**src/rtl/hola_pkg.sv**
```systemverilog
// hola_pkg: shared truth-table constant, input-index type and index decoder
// used by the hola function block.
package hola_pkg;

  localparam logic [15:0] HOLA_MASK = 16'h2F22;

  typedef logic [3:0] index_t;

  function automatic logic [15:0] index_onehot(input index_t idx);
    index_onehot = 16'h0001 << idx;
  endfunction

endpackage

```
**src/rtl/hola_logic.sv**
```systemverilog
// hola_logic: combinational gate network f = (a & ~b) | (~c & d).
module hola_logic (
  input  logic a,
  input  logic b,
  input  logic c,
  input  logic d,
  output logic f
);

  logic nb_s;
  logic nc_s;
  logic t0_s;
  logic t1_s;

  not u_nb (nb_s, b);
  not u_nc (nc_s, c);
  and u_t0 (t0_s, a, nb_s);
  and u_t1 (t1_s, nc_s, d);
  or  u_f  (f, t0_s, t1_s);

endmodule

```
**src/rtl/hola.sv**
```systemverilog
// hola: registered 4-input function with sticky index-seen map and saturating hit
// counter. Define HOLA_LUT_EN to replace the fixed gates with a writable 16-bit LUT.
module hola
  import hola_pkg::*;
#(
  parameter int CNT_W = 8
) (
  input  logic             clk,
  input  logic             rst_n,
  input  logic             a,
  input  logic             b,
  input  logic             c,
  input  logic             d,
  input  logic             clr,
`ifdef HOLA_LUT_EN
  input  logic             lut_wr,
  input  logic [15:0]      lut_data,
`endif
  output logic             s1,
  output logic [15:0]      seen,
  output logic [CNT_W-1:0] cnt
);

  localparam logic [CNT_W-1:0] CNT_MAX  = {CNT_W{1'b1}};
  localparam logic [CNT_W-1:0] CNT_ZERO = {CNT_W{1'b0}};
  localparam logic [CNT_W-1:0] CNT_ONE  = CNT_W'(1'b1);

  index_t           idx_s;
  logic             f_s;
  logic             s1_q, s1_d;
  logic [15:0]      seen_q, seen_d;
  logic [CNT_W-1:0] cnt_q, cnt_d;

  assign idx_s = {a, b, c, d};

`ifdef HOLA_LUT_EN
  logic [15:0] lut_q, lut_d;

  // A write lands in lut_q, so it governs the sample taken at the following edge.
  always_comb begin
    lut_d = lut_q;
    if (lut_wr) begin
      lut_d = lut_data;
    end else begin
      lut_d = lut_q;
    end
  end

  always_ff @(posedge clk or negedge rst_n) begin
    if (!rst_n) begin
      lut_q <= HOLA_MASK;
    end else begin
      lut_q <= lut_d;
    end
  end

  assign f_s = lut_q[idx_s];
`else
  hola_logic u_logic (
    .a (a),
    .b (b),
    .c (c),
    .d (d),
    .f (f_s)
  );
`endif

  // clr wipes seen/cnt but leaves s1 tracking the current sample.
  always_comb begin
    s1_d   = f_s;
    seen_d = seen_q;
    cnt_d  = cnt_q;
    if (clr) begin
      seen_d = 16'h0000;
      cnt_d  = CNT_ZERO;
    end else begin
      seen_d = seen_q | index_onehot(idx_s);
      if (f_s && (cnt_q != CNT_MAX)) begin
        cnt_d = cnt_q + CNT_ONE;
      end else begin
        cnt_d = cnt_q;
      end
    end
  end

  always_ff @(posedge clk or negedge rst_n) begin
    if (!rst_n) begin
      s1_q   <= 1'b0;
      seen_q <= 16'h0000;
      cnt_q  <= CNT_ZERO;
    end else begin
      s1_q   <= s1_d;
      seen_q <= seen_d;
      cnt_q  <= cnt_d;
    end
  end

  assign s1   = s1_q;
  assign seen = seen_q;
  assign cnt  = cnt_q;

endmodule

```
**config.mk**
```make
export PLATFORM = asap7
export DESIGN_NAME = hola
export DESIGN_NICKNAME = d
export VERILOG_FILES = /design/src/rtl/hola_pkg.sv /design/src/rtl/hola_logic.sv /design/src/rtl/hola.sv
export SDC_FILE = /design/constraint.sdc
export NUM_CORES = 1
export LEC_CHECK = 0
export ABC_AREA = 1
export BUFFER_PORTS_ARGS = -buffer_cell BUFx3_ASAP7_75t_R
export CAP_MARGIN = 20
export CORE_AREA = 1 1 10.3 6.9
export CORNER = TC
export DETAILED_ROUTE_END_ITERATION = 10
export DIE_AREA = 0 0 11.3 7.9
export PLACE_DENSITY_LB_ADDON = 0.08
export SLEW_MARGIN = 10
export SYNTH_ARGS = -nofsm -noshare
export SYNTH_HDL_FRONTEND = slang
export SYNTH_HIERARCHICAL = 1
export SYNTH_MINIMUM_KEEP_SIZE = 0
export SYNTH_SLANG_ARGS = --single-unit
```
**constraint.sdc**
```tcl
# times in ps, capacitances in fF
create_clock -name clk -period 320 [get_ports clk]
set_input_delay 0 -clock clk [delete_from_list [all_inputs] [get_ports clk]]
set_output_delay 0 -clock clk [all_outputs]
set_load 1 [all_outputs]
```
Word level (Yosys, flattened, before mapping):

Cells that the tools add are included.

* add/sub/neg operators: 1
* eq/ne operators: 1
* shifts and indexed selects: 1
* mux-type cells: 3
* bitwise operators: 6
* reductions and logical operators: 2

Operators with widths (number)
* 2-to-1 mux 16 bit: 1
* 2-to-1 mux 8 bit: 2
* OR 16 bit: 1
* << shifter 1 x 4 -> 16 bit, first input constant: 1
* adder 8 x 1 -> 8 bit, second input constant: 1
* != test 8 bit, second input constant: 1
* bitwise AND 1 bit: 2
* inverter 1 bit: 2
* nonzero test 2 bit: 1
* logical AND 1 bit: 1
* OR 1 bit: 1

* bits in registers: 25
* input bits: 7
* output and inout port bits: 25
* logic and storage cells: 17

Logic depth before layout (Yosys ltp):

Gate-level depths: netlist (run 1).

* depth after elaboration: 6
* mapped depth: 7
* depth with buffers taken out: 7

Cells and area by module:

The synthesis (run 1) kept the hierarchy.

By module, submodules not included
* hola: instances 1, cells each 143, area each 19.639 um^2, seq. area each 9.477 um^2
* hola_logic: instances 1, cells each 5, area each 0.554 um^2, seq. area each 0.000 um^2

Least setup slack after synthesis (run 1):

No wires, ideal clock.

* kind: register to register
* from: reg cnt_q[1], in the netlist cnt[1]
* to: reg cnt_q[0], in the netlist cnt[0]
* setup time: 27.9 ps
* data arrival time: 203.3 ps
* data required time: 292.1 ps
* path slack: 88.8 ps
* stages on the path, launching flop included: 6
* path buffers: 0
* period minus slack after synthesis: 231.2 ps
* path through: DFFASRHQNx1 NOR2x2 NAND2x2 OAI21x1 OAI21x1 AOI21x1

* longest elaborated chain between the ends: 3

Ends and longest elaborated chain
* start: declaration: RTL line hola.sv:32 `logic [CNT_W-1:0] cnt_q, cnt_d;`
* start signal: assignment: RTL line hola.sv:94 `cnt_q <= cnt_d;`
* != test 8 bit: RTL line hola.sv:78 `if (f_s && (cnt_q != CNT_MAX)) begin`
* logical AND 1 bit: RTL line hola.sv:78
* nonzero test 2 bit (no source line)

No other way between the ends.
A chain may end at the register's enable or synchronous reset.

Final worst setup path (run 1):

* from: reg cnt_q[0], in the netlist cnt[0]
* to: reg cnt_q[2], in the netlist cnt[2]

* longest elaborated chain between the ends: 3
* elaborated cells on any way between the ends: 6
* classes of those cells: add/sub (1); eq/ne (1); mux (2); reduce/logical (2)

Ends and longest elaborated chain (RTL line)
* adder 8 x 1 -> 8 bit / != test 8 bit (equally long branches): hola.sv:79, hola.sv:78
* 2-to-1 mux 8 bit / logical AND 1 bit (equally long branches): hola.sv:78
* 2-to-1 mux 8 bit / nonzero test 2 bit (equally long branches)

Parallel ways exist; a longest one is shown, timed or not. The select of a mux whose other input is x is not followed.

==> reports/metrics.yaml, run 1 <==
run_status:
  status: "completed"
synth:
  postSynthCellCount: 148
  synth_top_area_share_pct: 46.93
  synth.distinct_cells: 20
  synth-seq-cells: 25
  syn_area_um2: 20.19
  synth_top_cell_by_area: "DFFASRHQNx1"
  yosys-top-cells-area: "DFFASRHQNx1 47%, OA21x2 9.6%, AND4x1 8.1%"
  yosysWarnings: 33
  ys_seq_area_share_pct: 46.93
  avgSynthCellArea_um2: 0.1364
timing:
  rsz0062_at_grt: "false"
  tightestPinTransition_ps: 118.7
  max_slew_margin_pct: 62.92
  tns_ps: 0
  finalHoldViolations: 0
  fmax_mhz: 3707
  finalSetupViolations: 0
  slew_viol_final: 0
  post-route-period-util_pct: 84.29
  finalCriticalPeriod_ps: 269.7
  skew_ps: 4.896
cts:
  cts_made_buffers: 3
  clkTransAtPathRegs_ps: 42
  cts.sinks: 25
  clock_latency_ps: 50
  cts_tree: "done"
  clk_root_buffer_cell: "BUFx2"
  clockBufferDepth: 2
  htree_levels: 1
drt:
  wl_um: 394
  ant_nets: 0
  post_drt_wl_per_cell_um: 1.527
  drt_first_pass_iters: 2
  drt_iter0_drc: 43
  vias_per_cell: 5.822
  route.detailed.drc: 0
  via_count: 1502
worst_setup_path:
  required_ps: 359
  worstPathArrival_ps: 308
  crit_fanout: 10
  cpPeakStageDelay_ps: 94
  crit_slowest_cell: "DFFASRHQNx1"
  cp_top_family: "flip-flops"
  start_kind: "flop"
  crit_chain: "NOR2x2, NAND2x2, OAI21x1, INVx3, NAND2x1, AOI21x1, BUFx2"
  worst_setup_path_end_kind: "flop"
  cp_num_buf_inv: 2
  criticalPathCategory: "flop to flop"
pwr:
  p_leak_uw: 0.01940
  power_uw: 137.4
  ir_worst_vdd_mv: 2.306
  power_density_nw_per_um2: 5272
layout:
  nets: 224
  diodes: 0
  multi_input_comb_area_um2: 8.369
  regArea_um2: 9.477
  drive_above_1_share_pct: 37.96
  area_growth_pct: 29.10
  fillers: 298
floorplanning:
  die_w_um: 11.30
  dieHeight_um: 7.900
  core_area_um2: 52.36
  io_pins: 32
  initial_core_util_pct: 38.57
  std_cell_rows: 21
  dieArea_um2: 89.27
placed_design:
  place_hpwl_um: 290.9
  numPortBuffers: 31
  gp_congestion: 0.5217
worst_hold_path:
  hold_path.class: "input pin to async pin"
grt:
  grt_max_degree: 26
  grt_first_pass_wirelength_um: 677
  grt.overflow.total: 0
  grtUsageTotal_pct: 5.970
  grt_pass1_vias: 1449
job:
  maxCapViolations: 0
## cell families (layout without fill, tap and decap cells)
family | Yosys count | after routing | synth area share [%]
AND/OR/NAND/NOR | 45 | 45 | 24.12
buffers and inverters | 45 | 89 | 11.41
AO/OA/AOI/OAI | 31 | 31 | 16.53
flip-flops | 25 | 25 | 46.93
other | 1 | 25 | 0.2166
XOR/XNOR | 1 | 1 | 0.7942
## worst reg2reg max path, stage by stage (launching register included)
cell and delay [ps]:
DFFASRHQNx1 94, NOR2x2 28, NAND2x2 24, OAI21x1 46, INVx3 23, NAND2x1 12, AOI21x1 12, BUFx2 19
## sequential cells by signal, summed over array words and instances, names as in the netlist
name  count
seen     16
cnt       8
s1        1
## metal layers
metal	share of wire, %	track usage, %	routed length, um	vias up
M7	0	0	0	-
M6	0	0	0	0
M5	4.3	1.655	17	0
M4	11	2.798	44	22
M3	41	10.10	160	100
M2	44	15.00	172	803
M1	-	-	-	577
## path summary, 6_finish.rpt
check	startpoint	endpoint	slack, ps	cells after the start
max	cnt[0]	cnt[2]	50	7
min	rst_n	seen[6]	5	4
max reg2reg	cnt[0]	cnt[2]	50	7
min reg2reg	seen[15]	seen[15]	69	2
max in group asynchronous	rst_n	cnt[2]	287	4
min in group clk	d	seen[7]	5	4
## report_power, final
| part | internal [uW] | leakage, uW | switching, uW |
|---|---|---|---|
| combinational | 14.4 | 0.0154 | 20.2 |
| clock | 12.8 | 0.000273 | 27.7 |
| sequential | 59.1 | 0.00368 | 3.27 |
| total | 86.3 | 0.0194 | 51.1 |
## cells in the mapped netlist
master,instances
AND2x2,1
AND3x1,2
AND4x1,16
AOI21x1,4
BUFx2,6
BUFx6f,1
DFFASRHQNx1,25
INVx1,35
INVx2,2
INVx3,1
NAND2x1,9
NAND2x2,5
NAND3x1,2
NOR2x1,6
NOR2x2,2
NOR3x1,2
OA21x2,19
OAI21x1,8
TIEHIx1,1
XOR2x2,1
## through the flow
step	hold WS [ps]	utilization, %	cells	worst slack (ps)	area [um2]
2_1_floorplan	-21.16	-	172	88.79	21.24
3_3_place_gp	11.16	47.15	239	71.13	24.68
3_5_place_dp	11.56	47.15	239	61.88	24.68
4_1_cts	3.305	49.79	258	51.49	26.07
5_1_grt	3.307	49.79	258	38.85	26.07
6_report	5.219	49.79	258	50.28	26.07
## area by class of cell
class,count,area share [%]
timing repair buffer,47,14.93
multi-input combinational,77,32.10
inverter,38,6.600
clock buffer,4,1.119
tie,25,4.195
sequential,25,36.35
tap,42,4.698
## timing repair
action | 4_1_cts | 5_1_grt
hold buffers | 15 | 0
setup buffers | 0 | 0
gates resized for setup | 0 | 0
endpoints found under the hold margin | 43 | 0
## placed cells by master (no fill, tap or decap), types with 5 or more instances in the layout
cell type	Yosys	routed
NAND2x2	5	5
NOR2x1	6	6
DFFASRHQNx1	25	25
BUFx3	0	32
BUFx2	6	19
INVx1	35	35
OA21x2	19	19
AND4x1	16	16
NAND2x1	9	9
TIEHIx1	1	25
OAI21x1	8	8
Power figures use the tool's default switching activity.
==> run 2, diff against run 1 <==
==> constraint.sdc (replaced) <==
# times in ps, capacitances in fF
create_clock -name clk -period 280 [get_ports clk]
set_input_delay 0 -clock clk [delete_from_list [all_inputs] [get_ports clk]]
set_output_delay 0 -clock clk [all_outputs]
set_load 1 [all_outputs]
==> reports/metrics.yaml, run 2 (same netlist as run 1, synthesis figures left out) <==
run_status:
  status: "completed"
cts:
  clock_latency_ps: 50  # about the same
  cts.sinks: 25  # unchanged
  clk_root_buffer_cell: "BUFx2"
  clkTransAtPathRegs_ps: 41  # about the same
  htree_levels: 1  # unchanged
  cts_made_buffers: 3  # unchanged
  cts_tree: "done"
  cts_setup_buffers: 0  # unchanged
  clockBufferDepth: 2  # unchanged
worst_hold_path:
  hold_path.class: "input pin to async pin"
drt:
  route.detailed.drc: 0  # unchanged
  drt_iter0_drc: 32  # -26%
  drt_first_pass_iters: 4  # +2
  via_count: 1480  # -1.5%
  ant_nets: 0  # unchanged
  post_drt_wl_per_cell_um: 1.462  # -4.3%
  wl_um: 383  # -2.8%
  vias_per_cell: 5.649  # -3.0%
layout:
  diodes: 0  # unchanged
  drive_above_1_share_pct: 39.09  # +1.1 points
  multi_input_comb_area_um2: 8.369  # unchanged
  regArea_um2: 9.477  # unchanged
  final_cell_mix: "35 x INVx1, 35 x BUFx3, 25 x DFFASRHQNx1, 25 x TIEHIx1, 20 x BUFx2"
  area_growth_pct: 30.76
  nets: 228  # +1.8%
  fillers: 299  # +0.34%
  largest_register_ffs: 16  # unchanged
timing:
  max_slew_margin_pct: 63.89  # +0.98 points
  slew_viol_final: 0  # unchanged
  fmax_mhz: 3849  # +3.8%
  rsz0062_at_grt: "false"
  post-route-period-util_pct: 92.79  # +8.5 points
  finalSetupViolations: 0  # unchanged
  finalHoldViolations: 0  # unchanged
  tns_ps: 0  # unchanged
  skew_ps: 4.873  # -0.02397 ps
  finalCriticalPeriod_ps: 259.8  # -9.901 ps
  fin_ws_ps: 20.18  # -30.10 ps
  tightestPinTransition_ps: 115.6  # -3.121 ps
pwr:
  p_leak_uw: 0.01986  # +2.4%
  p_int_uw: 99.95  # +16%
  pwr-share-comb_pct: 27.0  # +1.8 points
  p_switching_uw: 57.64  # +13%
  swShare_pct: 36.57  # -0.64 points
  power_density_nw_per_um2: 5969  # +13%
  pwr-share-clk_pct: 28.7  # -0.8 points
  p_seq_share_pct: 44.3  # -1.1 points
  ir_worst_vdd_mv: 2.622  # +14%
  power_uw: 157.6  # +15%
worst_setup_path:
  criticalPathCategory: "flop to flop"
  timing.rr.end: "cnt[2]"
  worst_setup_path_end_kind: "flop"
  start_kind: "flop"
  crit_fanout: 10  # unchanged
  cpPeakStageDelay_ps: 74  # -20 ps
  r2r-start: "cnt[5]"
  r2r_slack_ps: 20  # -30 ps
  path_depth: 7  # unchanged
  rr_worst_depth: 7  # unchanged
  crit_chain: "NOR2x1, NAND2x2, OAI21x1, INVx3, NAND2x1, AOI21x1, BUFx2"
  crit_slowest_cell: "DFFASRHQNx1"
  required_ps: 315  # -44 ps
  worstPathArrival_ps: 295  # -14 ps
  cp_num_buf_inv: 2  # unchanged
  cp_top_family: "flip-flops"
placed_design:
  place_hpwl_um: 290.5  # -0.14%
  gp_congestion: 0.5498  # +5.4%
  numPortBuffers: 31  # unchanged
  pre_cts_ws_ps: 32.36  # -29.51 ps
floorplanning:
  dieArea_um2: 89.27  # unchanged
  dieHeight_um: 7.900  # unchanged
  die_w_um: 11.30  # unchanged
  std_cell_rows: 21  # unchanged
  core_area_um2: 52.36  # unchanged
  initial_core_util_pct: 38.57  # unchanged
  io_pins: 32  # unchanged
grt:
  grt_max_degree: 26  # unchanged
  grt.overflow.total: 0  # unchanged
  grtUsageTotal_pct: 5.578  # -0.39 points
  grt_pass1_vias: 1414  # -2.4%
  grt_first_pass_wirelength_um: 624  # -7.8%
job:
  maxCapViolations: 0  # unchanged
-- run 2: cell count changes in the layout (fill, tap and decap cells not counted) --
cell   change
BUFx2      +1
BUFx3      +3
-- run 2: how the worst max path moves through the flow --
stage	start	end	slack [ps]
after floorplan	cnt[1]	cnt[0]	49
after global routing	cnt[5]	cnt[2]	11
after global placement	cnt[1]	cnt[1]	38
final	cnt[5]	cnt[2]	20
after detailed placement	cnt[1]	cnt[1]	32
after CTS	cnt[1]	cnt[2]	20
-- run 2: worst min-delay path: stages --
cell	delay (ps)
BUFx2	13
BUFx2	16
BUFx3	14
BUFx2	53
-- run 2: area by class of cell --
cell class              count  share of cell area [%]
clock buffers               4                   1.104
well taps                  42                   4.638
flip-flops and latches     25                   35.89
inverters                  38                   6.516
tie cells                  25                   4.141
repair buffers             51                   16.01
multi-input cells          77                   31.70
-- run 2: repair_timing --
item,4_1_cts,5_1_grt
endpoints found under the hold margin,45,0
endpoints found under the setup margin,0,0
resized for setup,0,0
hold buffers,16,0
-- run 2: routing by layer --
metal | up-vias | global-route usage (%) | share of wire (%) | routed length, um
M7 | - | 0 | 0 | 0
M3 | 82 | 9.585 | 42 | 159
M6 | 0 | 0 | 0 | 0
M5 | 0 | 1.605 | 4.4 | 17
M4 | 20 | 2.385 | 7.6 | 29
M2 | 793 | 13.98 | 46 | 177
M1 | 585 | - | - | -
-- run 2: power groups by stage --
stage | logic [uW] | registers [uW] | clock network [uW]
2_1_floorplan | 26.0 | 72.5 | 0
3_3_place_gp | 39.1 | 72.3 | 0
3_5_place_dp | 39.2 | 72.4 | 0
4_1_cts | 42.8 | 69.9 | 47.7
5_1_grt | 45.0 | 70.1 | 49.1
6_report | 42.5 | 69.9 | 45.2
-- run 2: per-stage QoR --
stage	utilization (%)	std cells	hold slack [ps]	area [um2]
floorplan	-	172	-21.16	21.24
global placement	47.65	242	11.33	24.95
detailed placement	47.65	242	11.52	24.95
CTS	50.43	262	4.224	26.40
global route	50.43	262	5.004	26.40
finish	50.43	262	5.036	26.40
